## config.mk

```make
export PLATFORM = asap7
export DESIGN_NAME = fetch_unit
export DESIGN_NICKNAME = d
export VERILOG_FILES = /design/src/rtl/fetch_unit_pkg.sv /design/src/rtl/fetch_unit_if_id_reg.sv /design/src/rtl/fetch_unit.sv
export SDC_FILE = /design/constraint.sdc
export NUM_CORES = 1
export LEC_CHECK = 0
export ABC_AREA = 0
export BUFFER_PORTS_ARGS = -buffer_cell BUFx2_ASAP7_75t_R
export CAP_MARGIN = 20
export CORE_MARGIN = 0.75
export CORE_UTILIZATION = 46
export CORNER = TC
export CTS_CLUSTER_DIAMETER = 25
export DETAILED_ROUTE_END_ITERATION = 16
export PLACE_DENSITY = 0.73
export SLEW_MARGIN = 15
export SYNTH_ARGS = -nofsm -noshare
export SYNTH_HDL_FRONTEND = slang
export SYNTH_SLANG_ARGS = --single-unit
```

## constraint.sdc

```tcl
# times in ps, capacitances in fF
create_clock -name clk -period 780 [get_ports clk]
set_clock_uncertainty 5 [all_clocks]
set_input_delay 195 -clock clk [delete_from_list [all_inputs] [get_ports clk]]
set_output_delay 195 -clock clk [all_outputs]
set_load 0.5 [all_outputs]
```

## src/rtl/fetch_unit_pkg.sv

```systemverilog
// fetch_unit_pkg: shared width, bubble instruction and fetch state encoding
package fetch_unit_pkg;
  localparam int XLEN = 32;
  localparam logic [XLEN-1:0] NOP_DEFAULT = 32'h0000_0000;
  typedef enum logic [1:0] {BOOT = 2'd0, RUN = 2'd1, HALT = 2'd2} state_t;
endpackage

```

## src/rtl/fetch_unit_if_id_reg.sv

```systemverilog
// fetch_unit_if_id_reg: IF/ID register (instr/pc in; hold freezes, bubble inserts NOP_WORD and clears id_valid, bubble wins)
module fetch_unit_if_id_reg import fetch_unit_pkg::*; #(
  parameter logic [XLEN-1:0] NOP_WORD = NOP_DEFAULT
) (
  input  logic            clk,
  input  logic            reset,
  input  logic            hold,
  input  logic            bubble,
  input  logic [XLEN-1:0] instr,
  input  logic [XLEN-1:0] pc,
  output logic [XLEN-1:0] id_instr,
  output logic [XLEN-1:0] id_pc,
  output logic [XLEN-1:0] id_pc_plus1,
  output logic            id_valid
);
  always_ff @(posedge clk or posedge reset)
    if (reset) begin
      id_instr    <= NOP_WORD;
      id_pc       <= '0;
      id_pc_plus1 <= '0;
      id_valid    <= 1'b0;
    end else if (bubble) begin
      id_instr <= NOP_WORD;
      id_valid <= 1'b0;
    end else if (!hold) begin
      id_instr    <= instr;
      id_pc       <= pc;
      id_pc_plus1 <= pc + 1'b1;
      id_valid    <= 1'b1;
    end
endmodule

```

## src/rtl/fetch_unit.sv

```systemverilog
// fetch_unit: PC, next-PC mux, fetch-fault check and BOOT/RUN/HALT control driving imem_addr and the IF/ID register
module fetch_unit import fetch_unit_pkg::*; #(
  parameter logic [XLEN-1:0] RESET_PC  = '0,
  parameter int unsigned     MEM_DEPTH = 256,
  parameter logic [XLEN-1:0] NOP_WORD  = NOP_DEFAULT
) (
  input  logic            clk,
  input  logic            reset,
  input  logic            stall,
  input  logic            flush,
  input  logic            branch_taken,
  input  logic [XLEN-1:0] branch_target,
  input  logic            jump,
  input  logic [XLEN-1:0] jump_target,
  output logic [XLEN-1:0] imem_addr,
  input  logic [XLEN-1:0] imem_instr,
  output logic [XLEN-1:0] id_instr,
  output logic [XLEN-1:0] id_pc,
  output logic [XLEN-1:0] id_pc_plus1,
  output logic            id_valid,
  output logic            fault
);
  state_t state, state_nxt;
  logic [XLEN-1:0] pc, pc_nxt;
  logic run, flt, bubble, hold;
  assign run       = state == RUN;
  assign flt       = pc >= XLEN'(MEM_DEPTH);
  assign imem_addr = pc;
  assign fault     = state == HALT;
  always_ff @(posedge clk or posedge reset)
    if (reset) begin
      state <= BOOT;
      pc    <= RESET_PC;
    end else begin
      state <= state_nxt;
      pc    <= pc_nxt;
    end
  always_comb begin
    state_nxt = state == BOOT ? RUN : (run && flt) ? HALT : state;
    pc_nxt    = (!run || flt) ? pc : branch_taken ? branch_target : jump ? jump_target : stall ? pc : pc + 1'b1;
    bubble    = run && (flt || branch_taken || jump || flush);
    hold      = !run || stall;
  end
  fetch_unit_if_id_reg #(.NOP_WORD(NOP_WORD)) u_if_id (
    .clk(clk), .reset(reset), .hold(hold), .bubble(bubble),
    .instr(imem_instr), .pc(pc),
    .id_instr(id_instr), .id_pc(id_pc), .id_pc_plus1(id_pc_plus1), .id_valid(id_valid)
  );
endmodule

```

**Word-level counts from Yosys, hierarchy flattened**

Index checks and enable logic that the tools add are counted.

- Register bits after elaboration: 131
- Input port bits: 102
- Logic and storage cells: 36

- Add/sub/neg operators: 1
- $lt $le $gt $ge: 1
- Eq/ne operators: 4
- Muxes and demuxes: 9
- Bitwise operators: 3
- Reduce and logical (&&, ||, !) cells: 12

Operators by type and width:

| kind | number |
|---|---|
| two-way mux 32 bit | 5 |
| adder 32 x 1 -> 32 bit (second input constant) | 1 |
| greater-or-equal comparator 32 x 9 -> 1 bit (second input constant) | 1 |
| logical OR 1 bit | 5 |
| two-way mux 2 bit | 2 |
| AND reduction 2 bit | 2 |
| inequality test 3 x 1 -> 1 bit (second input constant) | 1 |
| NOT 1 bit | 3 |
| equality test 2 x 1 -> 1 bit (second input constant) | 1 |
| equality test 2 bit (second input constant) | 1 |
| logical AND 1 bit | 2 |
| zero test 2 bit | 1 |
| two-way mux 1 bit | 2 |
| inequality test 2 bit (second input constant) | 1 |
| nonzero test 2 bit | 1 |
| zero test 1 bit | 1 |

**Logic depth before layout (Yosys ltp)**

Gate-level depths: netlist (run 1).

- Depth after elaboration: 7
- Depth in mapped cells: 8
- Depth with buffers taken out: 5

**Hierarchy**

Synthesis (run 1) repeated with hierarchy kept, for this count alone.

- Cell total of the unflattened synthesis: 861
- Area total of the unflattened synthesis: 115.619 sq um

By module, submodules not included:

| module | times used | cells each | area each (sq um) | seq. area each (sq um) |
|---|---|---|---|---|
| fetch_unit_if_id_reg | 1 | 551 | 77.143 | 36.771 |
| fetch_unit | 1 | 310 | 38.477 | 12.889 |

**Worst setup path before layout (run 1)**

No wires, ideal clock.

- Kind: input to register
- Start point: input jump
- End point: register pc[24] (netlist: imem_addr[24])
- Setup time: 8.5 ps
- Arrival time: 404.4 ps
- Required time: 766.5 ps
- Slack: 362.0 ps
- Cell stages on the path: 7
- Cells stage by stage: BUFx3 -> NOR2x1 -> AND2x2 -> OR5x1 -> BUFx3 -> OR3x1 -> OA211x2

- Word-level cells in the longest chain between the ends: 2
- Elaborated cells between the ends (all ways): 4

Ends and longest elaborated chain:

| what | RTL line | source |
|---|---|---|
| start: declaration | fetch_unit.sv:13 | `input logic jump,` |
| inequality test 3 x 1 -> 1 bit (no line) or two-way mux 32 bit (tied branches) | - |  |
| AND reduction 2 bit (no line) or two-way mux 32 bit (tied branches) | - |  |
| end signal: assignment | fetch_unit.sv:36 | `pc <= pc_nxt;` |
| end: declaration | fetch_unit.sv:24 | `logic [XLEN-1:0] pc, pc_nxt;` |

Several ways; a longest one is shown, not always the timed one.
A chain may end at the register's enable or synchronous reset.

**Worst setup path after layout (run 1)**

- Start point: input branch_taken
- End point: register pc[18] (netlist: imem_addr[18])

- Word-level cells in the longest chain between the ends: 2
- Elaborated cells between the ends (all ways): 3

Ends and longest elaborated chain:

| what | RTL line | source |
|---|---|---|
| start: declaration | fetch_unit.sv:11 | `input logic branch_taken,` |
| inequality test 3 x 1 -> 1 bit (no line) | - |  |
| AND reduction 2 bit (no line) | - |  |

Several ways; a longest one is shown, not always the timed one.

==> results of run 1 <==
[sequential cells by signal (all words and copies together), names as in the netlist]
| signal | cells |
|---|---|
| u_if_id.id_instr | 32 |
| u_if_id.id_valid | 1 |
| state | 2 |
| u_if_id.id_pc_plus1 | 32 |
| imem_addr | 32 |
| u_if_id.id_pc | 32 |
[routing by layer]
metal  track usage (%)  vias up  share of wire [%]
M7                   0        -                  0
M6                   0        0                  0
M4                4.53      136                 13
M1                   -     2696                  -
M5                3.64        0                5.5
M3                19.3      569                 45
M2                24.4     3857                 36
[cell families (layout without fill, tap and decap cells)]
kind of cell,Yosys count,after routing,share of synthesized area [%]
flip-flops,131,131,52.5
AO/OA/AOI/OAI,151,151,17.6
other,1,131,0.0462
AND/OR/NAND/NOR,200,200,19.1
buffers and inverters,177,402,9.77
XOR/XNOR,6,6,1.02
[metrics by stage]
stage               cell area (um^2)  util (%)
finish                           123      61.1
global route                     123      61.1
CTS                              123      61.1
detailed placement               117      58.4
global placement                 117      58.4
floorplan                        100         -
[where the power goes]
part | switching [uW] | internal [uW]
registers | 1.00 | 120
logic | 17.1 | 12.8
clock network | 89.1 | 112
total | 107 | 245
[worst reg2reg max path, stage by stage, from the launching register on]
cell	delay [ps]
DFFASRHQNx1	78
AND4x1	46
NAND2x1	14
OR5x1	89
BUFx3	61
OR3x1	43
OA211x2	39
[layout by cell type (no fill, tap or decap), types with 2 or more instances in the layout]
cell type | Yosys | final
TIEHIx1 | 1 | 131
AND4x1 | 11 | 11
INVx4 | 0 | 2
AO22x1 | 2 | 2
INVx3 | 0 | 3
INVx1 | 135 | 134
OA21x2 | 28 | 28
OR3x1 | 29 | 29
BUFx2 | 33 | 231
NAND2x1 | 60 | 60
OR2x2 | 18 | 18
OA22x2 | 2 | 2
INVx5 | 0 | 5
DFFASRHQNx1 | 131 | 131
CKINVDCx5p33 | 0 | 2
OR4x1 | 5 | 5
OR5x2 | 3 | 3
BUFx10 | 0 | 17
BUFx8 | 0 | 2
AND2x2 | 60 | 60
BUFx3 | 6 | 4
NOR2x1 | 3 | 3
OR5x1 | 3 | 3
AO21x1 | 35 | 35
OA211x2 | 54 | 54
AOI211x1 | 2 | 2
XNOR2x2 | 5 | 5
AO221x1 | 4 | 4
AOI21x1 | 11 | 11
AND3x1 | 4 | 4
OAI21x1 | 10 | 10
OR4x2 | 3 | 3
[path summary, 6_finish.rpt]
check / start / to / slack, ps / cells past startpoint
max: branch_taken / imem_addr[18] / 261 / 7
min: u_if_id.id_pc_plus1[6] / u_if_id.id_pc_plus1[6] / 52 / 1
max reg2reg: imem_addr[8] / imem_addr[18] / 397 / 6
min reg2reg: u_if_id.id_pc_plus1[6] / u_if_id.id_pc_plus1[6] / 52 / 1
max in group asynchronous: reset / imem_addr[15] / 450 / 3
min in group asynchronous: reset / u_if_id.id_pc[16] / 147 / 2
[layout make-up]
cell class / instances / area, um^2
fill: 1089 / 78.2
clock inverter: 12 / 1.57
tie: 131 / 5.73
inverter: 135 / 5.95
multi-input combinational: 357 / 35.7
timing repair buffer: 235 / 17.2
clock buffer: 20 / 3.92
sequential: 131 / 49.7
tap: 104 / 3.03
==> results.json, run 1 <==
{
  "status": "finished clean",
  "arrival_ps": 585,
  "start_util_pct": 47.1,
  "synthArstFlopShare_pct": 100,
  "final_nets": 1110,
  "ys_top_cells_by_count": "INVx1, DFFASRHQNx1, AND2x2, NAND2x1, OA211x2",
  "synth_area_leader_cell": "DFFASRHQNx1",
  "worst_pin_slew_ps": 241,
  "drive_gt1_share_pct": 43.4,
  "relSlewSlack_pct": 24.7,
  "hp-class": "reg -> reg",
  "ctsResizeCount": 0,
  "wl_m3_um": 965,
  "dr_wl_m4_um": 280,
  "clk_path_buf_depth": 2,
  "core-area_um2": 201,
  "grt_pass1_wl_mm": 3.33,
  "finalNonFillerCells": 1125,
  "synthTopCellsByArea": "DFFASRHQNx1, OA211x2, INVx1",
  "crit_type": "in -> reg",
  "max_stage_delay_ps": 90,
  "p_leak_uw": 0.102,
  "cts_num_sinks": 131,
  "path_cells": "BUFx2 -> NOR2x1 -> AND2x2 -> OR5x1 -> BUFx3 -> OR3x1 -> OA211x2",
  "drtPass1Iterations": 4,
  "synth_top_area_share_pct": 52.5,
  "clk_pin_slew_ps": 15,
  "cap_violations": 0,
  "place_ws_ps": 190,
  "timing.hold.ws_ps": 52.5,
  "wire_per_inst_um": 1.90,
  "hold_violations": 0,
  "drt_iter0_drc": 194,
  "port-buffer-count": 231,
  "die_w_um": 15.8,
  "n_antenna_cell": 0,
  "setup_viol_count_final": 0,
  "grt_max_degree": 97,
  "maxSlewViolCount": 0,
  "synth_cell_type_count": 33,
  "postCtsSetupBuffers": 0,
  "path_buf_inv": 2,
  "crit_slowest_cell": "OR5x1",
  "path_max_fanout": 39,
  "grt_pass1_vias": 6706,
  "vias": 7258,
  "min_period_over_period_pct": 66.6,
  "ys_warn_count": 1,
  "setup_tns_ps": 0,
  "gr-total-overflow": 0,
  "die_y_um": 15.8,
  "fin_crit_ps": 519,
  "end_kind": "register",
  "start_kind": "input pin",
  "ys_ff_latch": 131,
  "drc_errors": 0,
  "cts_htree_levels": 4,
  "gp_congestion": 0.590,
  "yosysMostFrequentCell": "INVx1",
  "rsz0062_at_grt": "false",
  "cts_buffers": 17,
  "ys_seq_area_share_pct": 52.5,
  "synthFlopType": "DFFASRHQNx1",
  "worstPathRequired_ps": 845,
  "fmax_mhz": 1930,
  "vdd_drop_max_mv": 1.34,
  "cts_tree": "built",
  "ant_nets": 0,
  "clk_latency_ps": 84,
  "dp_cells": 1093,
  "postCtsHoldBufs": 0,
  "io_pins": 232,
  "syn_area_um2": 94.6,
  "syn_avg_cell_area_um2": 0.142,
  "wl_m2_um": 772,
  "viasPerCell": 6.45,
  "setup_slack_ps": 261,
  "synth_cells": 666,
  "power.density_mw_per_mm2": 2870,
  "crit_family": "simple AND/OR/NAND/NOR gates",
  "p_total_uw": 352,
  "routed_wirelength_mm": 2.14,
  "area_delta_synth_final_pct": 29.7,
  "cts_root_buffer": "BUFx4",
  "hpwl_mm": 1.54,
  "track_usage_pct": 10.4,
  "dieArea_um2": 251,
  "rows": 52
}
Power figures use the tool's default switching activity.
==> inputs of run 2 (changes only) <==
--- a/config.mk
+++ b/config.mk
@@ -5,7 +5,7 @@
 export SDC_FILE = /design/constraint.sdc
 export NUM_CORES = 1
 export LEC_CHECK = 0
-export ABC_AREA = 0
+export ABC_AREA = 1
 export BUFFER_PORTS_ARGS = -buffer_cell BUFx2_ASAP7_75t_R
 export CAP_MARGIN = 20
 export CORE_MARGIN = 0.75
@@ -13,7 +13,7 @@
 export CORNER = TC
 export CTS_CLUSTER_DIAMETER = 25
 export DETAILED_ROUTE_END_ITERATION = 16
-export PLACE_DENSITY = 0.73
+export PLACE_DENSITY = 0.74
 export SLEW_MARGIN = 15
 export SYNTH_ARGS = -nofsm -noshare
 export SYNTH_HDL_FRONTEND = slang
==> constraint.sdc (replaced) <==
# times in ps, capacitances in fF
create_clock -name clk -period 440 [get_ports clk]
set_clock_uncertainty 5 [all_clocks]
set_input_delay 110 -clock clk [delete_from_list [all_inputs] [get_ports clk]]
set_output_delay 110 -clock clk [all_outputs]
set_load 0.5 [all_outputs]
==> results.json, run 2 <==
{
  "status": "finished clean",
  "die_w_um": 17.6,
  "place_ws_ps": 67.3,
  "power.density_mw_per_mm2": 4290,
  "ys_warn_count": 1,
  "drtPass1Iterations": 4,
  "switching_power_uw": 231,
  "postCtsSetupBuffers": 0,
  "cts_buffers": 17,
  "timing.hold.ws_ps": 41.7,
  "post-route-cell-area_um2": 149,
  "core-area_um2": 256,
  "layout.area.seq_um2": 49.7,
  "synth_top_area_share_pct": 41.5,
  "drt_iter0_drc": 141,
  "worst_pin_slew_ps": 185,
  "drive_gt1_share_pct": 36.5,
  "p_leak_uw": 0.126,
  "clockPowerShare_pct": 60.6,
  "p_sw_share_pct": 36.2,
  "maxSlewViolCount": 0,
  "synth_area_leader_cell": "DFFASRHQNx1",
  "layout_common_cells": "BUFx2, INVx1, DFFASRHQNx1, TIEHIx1, NOR2x1",
  "hp-class": "in -> reg",
  "port-buffer-count": 231,
  "clk_path_buf_depth": 2,
  "grt_max_degree": 65,
  "gp_congestion": 0.578,
  "arrival_ps": 416,
  "path_max_fanout": 26,
  "dieArea_um2": 311,
  "synthArstFlopShare_pct": 100,
  "dpl_cell_area_um2": 141,
  "fin_crit_ps": 359,
  "syn_area_um2": 120,
  "area_delta_synth_final_pct": 24.3,
  "ys_top_cells_by_count": "INVx1, DFFASRHQNx1, NOR2x1",
  "drc_errors": 0,
  "cts_htree_levels": 4,
  "final_nets": 1320,
  "hpwl_mm": 1.92,
  "multi_input_area_um2": 58.2,
  "start_util_pct": 46.7,
  "p_int_uw": 406,
  "cts_tree": "built",
  "start_kind": "register",
  "relSlewSlack_pct": 42.3,
  "viasPerCell": 6.21,
  "clk_latency_ps": 85,
  "cts_num_sinks": 131,
  "fill_cells": 1398,
  "io_pins": 232,
  "setup_slack_ps": 81.5,
  "gr-total-overflow": 0,
  "hold_violations": 0,
  "ys_seq_area_share_pct": 41.5,
  "synth_cell_type_count": 27,
  "ctsResizeCount": 0,
  "vias": 8378,
  "end_kind": "register",
  "setup_tns_ps": 0,
  "vdd_drop_max_mv": 2.45,
  "worstPathRequired_ps": 498,
  "rsz0062_at_grt": "false",
  "track_usage_pct": 9.98,
  "final_common_cell": "BUFx2",
  "ant_nets": 0,
  "synthFlopType": "DFFASRHQNx1",
  "routed_wirelength_mm": 2.51,
  "crit_type": "reg -> reg",
  "fmax_mhz": 2790,
  "setup_viol_count_final": 0,
  "p_total_uw": 637,
  "synthTopCellsByArea": "DFFASRHQNx1, NOR2x1, NAND2x1",
  "cts_root_buffer": "BUFx4",
  "rows": 59,
  "p_seq_share_pct": 30.0,
  "clk_pin_slew_ps": 18,
  "grt_pass1_wl_mm": 3.90,
  "postCtsHoldBufs": 0,
  "cap_violations": 0,
  "grt_pass1_vias": 7712,
  "die_y_um": 17.6,
  "syn_avg_cell_area_um2": 0.137,
  "min_period_over_period_pct": 81.5,
  "combinationalPowerShare_pct": 9.4,
  "synth_cells": 874,
  "wire_per_inst_um": 1.86,
  "n_antenna_cell": 0,
  "yosysMostFrequentCell": "INVx1",
  "ys_ff_latch": 131
}
## run 2: changes by cell type after synthesis, sizes merged, moves of 27 or more
cell   before  now
NOR2        3  120
OA211      54    1
OAI21      10   62
AOI21      11   58
NAND2      60   95
AND2       60   89
OR3        29    0
OA21       28   55
## run 2: layout make-up
cell class | instances | area share [%]
clock buffers | 17 | 2.27
inverters | 145 | 4.32
tie cells | 131 | 3.86
well taps | 118 | 2.32
repair buffers | 242 | 12.1
multi-input cells | 550 | 39.2
clock inverters | 15 | 2.58
flip-flops and latches | 131 | 33.4
## run 2: metrics by stage
step | util (%) | instances
2_1_floorplan | - | 1004
3_3_place_gp | 55.2 | 1317
3_5_place_dp | 55.2 | 1317
4_1_cts | 58.0 | 1349
5_1_grt | 58.0 | 1349
6_report | 58.0 | 1349
## run 2: power by group through the flow
stage | logic (uW) | clock network (uW) | registers [uW]
2_1_floorplan | 39.0 | 0 | 196
3_3_place_gp | 59.4 | 0 | 196
3_5_place_dp | 59.6 | 0 | 196
4_1_cts | 59.8 | 392 | 191
5_1_grt | 63.6 | 404 | 191
6_report | 59.9 | 386 | 191
## run 2: cells by family after synthesis
logic type	Yosys count	share of synthesized area, %
AO/OA/AOI/OAI	200	18.6
XOR/XNOR	19	2.55
buffers and inverters	192	9.78
flip-flops	131	41.5
other	1	0.0366
AND/OR/NAND/NOR	331	27.5
## run 2: worst paths after layout
check                                       from                 endpoint  slack, ps  depth (start not counted)
worst max-delay path               imem_addr[18]            imem_addr[31]         81                          8
worst min-delay path            branch_target[5]             imem_addr[5]         42                          3
worst max register to register     imem_addr[18]            imem_addr[31]         81                          8
worst min register to register          state[0]                 state[1]         50                          1
max in group asynchronous                  reset  u_if_id.id_pc_plus1[14]        254                          3
min in group asynchronous                  reset     u_if_id.id_instr[17]         45                          2
## run 2: routing by layer
| metal | global-route usage, % | vias up | wire [um] |
|---|---|---|---|
| M7 | 0 | - | 0 |
| M6 | 0 | 0 | 0 |
| M5 | 2.78 | 2 | 95 |
| M4 | 3.41 | 124 | 281 |
| M3 | 20.0 | 510 | 1210 |
| M2 | 22.8 | 4503 | 924 |
| M1 | - | 3239 | - |
## run 2: worst max-delay path: stages, from the launching register on
cell and delay, ps:
DFFASRHQNx1 87, AND4x1 33, NAND2x1 17, NOR2x2 21, AND2x4 46, NAND2x1 21, BUFx3 52, NOR2x1 31
AOI21x1 15
==> inputs of run 3 (changes only) <==
--- a/config.mk
+++ b/config.mk
@@ -5,7 +5,7 @@
 export SDC_FILE = /design/constraint.sdc
 export NUM_CORES = 1
 export LEC_CHECK = 0
-export ABC_AREA = 1
+export ABC_AREA = 0
 export BUFFER_PORTS_ARGS = -buffer_cell BUFx2_ASAP7_75t_R
 export CAP_MARGIN = 20
 export CORE_MARGIN = 0.75
@@ -13,7 +13,7 @@
 export CORNER = TC
 export CTS_CLUSTER_DIAMETER = 25
 export DETAILED_ROUTE_END_ITERATION = 16
-export PLACE_DENSITY = 0.74
+export PLACE_DENSITY = 0.76
 export SLEW_MARGIN = 15
 export SYNTH_ARGS = -nofsm -noshare
 export SYNTH_HDL_FRONTEND = slang
==> constraint.sdc (replaced) <==
# times in ps, capacitances in fF
create_clock -name clk -period 320 [get_ports clk]
set_clock_uncertainty 5 [all_clocks]
set_input_delay 80 -clock clk [delete_from_list [all_inputs] [get_ports clk]]
set_output_delay 80 -clock clk [all_outputs]
set_load 0.5 [all_outputs]
==> results.json, run 3 (synthesized netlist as in run 1, its figures left out) <==
{
  "clockPowerShare_pct": 56.4,
  "hold_violations": 0,
  "p_int_uw": 593,
  "track_usage_pct": 10.5,
  "cts_buffers": 17,
  "routed_wirelength_mm": 2.14,
  "cts_tree": "built",
  "vias": 7369,
  "dieArea_um2": 251,
  "clk_path_buf_depth": 2,
  "ant_nets": 0,
  "p_seq_share_pct": 34.4,
  "start_kind": "register",
  "drc_errors": 0,
  "io_pins": 232,
  "drtPass1Iterations": 4,
  "postCtsHoldBufs": 0,
  "gr-total-overflow": 0,
  "ctsResizeCount": 0,
  "postCtsSetupBuffers": 0,
  "rows": 52,
  "path_max_fanout": 39,
  "hp-class": "in -> async",
  "combinationalPowerShare_pct": 9.2,
  "die_y_um": 15.8,
  "setup_viol_count_final": 0,
  "grt_pass1_wl_mm": 3.33,
  "r2r_end": "imem_addr[15]",
  "dpl_cell_area_um2": 120,
  "start_util_pct": 47.1,
  "clk_pin_slew_ps": 15,
  "n_antenna_cell": 0,
  "fin_crit_ps": 310,
  "worst_pin_slew_ps": 133,
  "setup_tns_ps": 0,
  "gp_congestion": 0.574,
  "min_period_over_period_pct": 96.8,
  "post-route-cell-area_um2": 126,
  "cap_violations": 0,
  "fmax_mhz": 3230,
  "cts_root_buffer": "BUFx4",
  "switching_power_uw": 262,
  "grt_pass1_vias": 6669,
  "fill_cells": 1114,
  "p_sw_share_pct": 30.7,
  "rsz0062_at_grt": "false",
  "grt_max_degree": 67,
  "vdd_drop_max_mv": 3.10,
  "die_w_um": 15.8,
  "viasPerCell": 6.38,
  "arrival_ps": 379,
  "maxSlewViolCount": 0,
  "reg2reg_from": "imem_addr[23]",
  "relSlewSlack_pct": 58.4,
  "worstPathRequired_ps": 389,
  "cts_htree_levels": 4,
  "cts_num_sinks": 131,
  "drive_gt1_share_pct": 45.0,
  "port-buffer-count": 231,
  "end_kind": "register",
  "status": "finished clean",
  "final_nets": 1140,
  "hpwl_mm": 1.62,
  "drt_iter0_drc": 205,
  "layout_common_cells": "BUFx2, INVx1, DFFASRHQNx1, TIEHIx1",
  "r2r.worst_path.cells": 6,
  "clk_latency_ps": 86,
  "area_delta_synth_final_pct": 33.3,
  "power.density_mw_per_mm2": 6780,
  "crit_type": "reg -> reg",
  "p_leak_uw": 0.109,
  "final_common_cell": "BUFx2",
  "timing.reg2reg.setup_slack_ps": 10,
  "core-area_um2": 201,
  "wire_per_inst_um": 1.85
}
## run 3: changes by cell type in the layout (fill, tap and decap cells not counted), moves of 27 or more
cell     delta
AND2x4     -46
NAND2x1    -35
OA211x2    +53
OAI21x1    -52
NOR2x1    -114
OR3x1      +29
AOI21x1    -47
OA21x2     -27
## run 3: metrics by stage
| stage | utilization (%) | hold slack [ps] | setup slack (ps) | power, uW | std cells |
|---|---|---|---|---|---|
| floorplan | - | 51.1 | 13.2 | 348 | 796 |
| global placement | 59.9 | 53.3 | 12.2 | 379 | 1121 |
| detailed placement | 59.9 | 53.7 | 8.87 | 380 | 1121 |
| CTS | 62.7 | 11.7 | 8.28 | 859 | 1153 |
| global route | 62.8 | 7.62 | 5.40 | 881 | 1155 |
| finish | 62.8 | 8.30 | 10.4 | 855 | 1155 |
## run 3: worst max path at each step
| stage | to | start | slack [ps] | depth (start not counted) |
|---|---|---|---|---|
| after floorplan | imem_addr[30] | imem_addr[2] | 13 | 5 |
| after global placement | imem_addr[25] | branch_taken | 12 | 7 |
| after detailed placement | imem_addr[29] | branch_taken | 9 | 8 |
| after CTS | imem_addr[5] | imem_addr[5] | 8 | 2 |
| after global routing | imem_addr[0] | imem_addr[0] | 5 | 3 |
| final | imem_addr[15] | imem_addr[23] | 10 | 6 |
## run 3: cell type report
| class | instances | area, um^2 | share of cell area [%] |
|---|---|---|---|
| clock buffer | 20 | 3.82 | 3.03 |
| clock inverter | 12 | 1.78 | 1.41 |
| inverter | 135 | 5.95 | 4.72 |
| multi-input combinational | 357 | 35.7 | 28.3 |
| sequential | 131 | 49.7 | 39.4 |
| tap | 104 | 3.03 | 2.40 |
| tie | 131 | 5.73 | 4.54 |
| timing repair buffer | 265 | 20.5 | 16.2 |
## run 3: power groups by stage
stage          clock network (uW)  registers (uW)  logic (uW)
2_1_floorplan                   0             302        45.8
3_3_place_gp                    0             302        77.7
3_5_place_dp                    0             302        78.0
4_1_cts                       486             295        78.2
5_1_grt                       504             294        83.4
6_report                      482             295        78.6
## run 3: layer usage
metal  global-route usage (%)  vias up  routed length (um)
M7                          0        -                   0
M6                          0        0                   0
M5                       3.52        0                 101
M4                       4.50      123                 280
M3                       19.5      531                 978
M2                       24.6     3959                 775
M1                          -     2756                   -
## run 3: critical path, stage by stage (launching register included)
cell and delay (ps):
DFFASRHQNx1 77, AND4x1 42, NAND2x1 14, OR5x1 47
BUFx6f 29, OR3x1 37, OA211x2 37
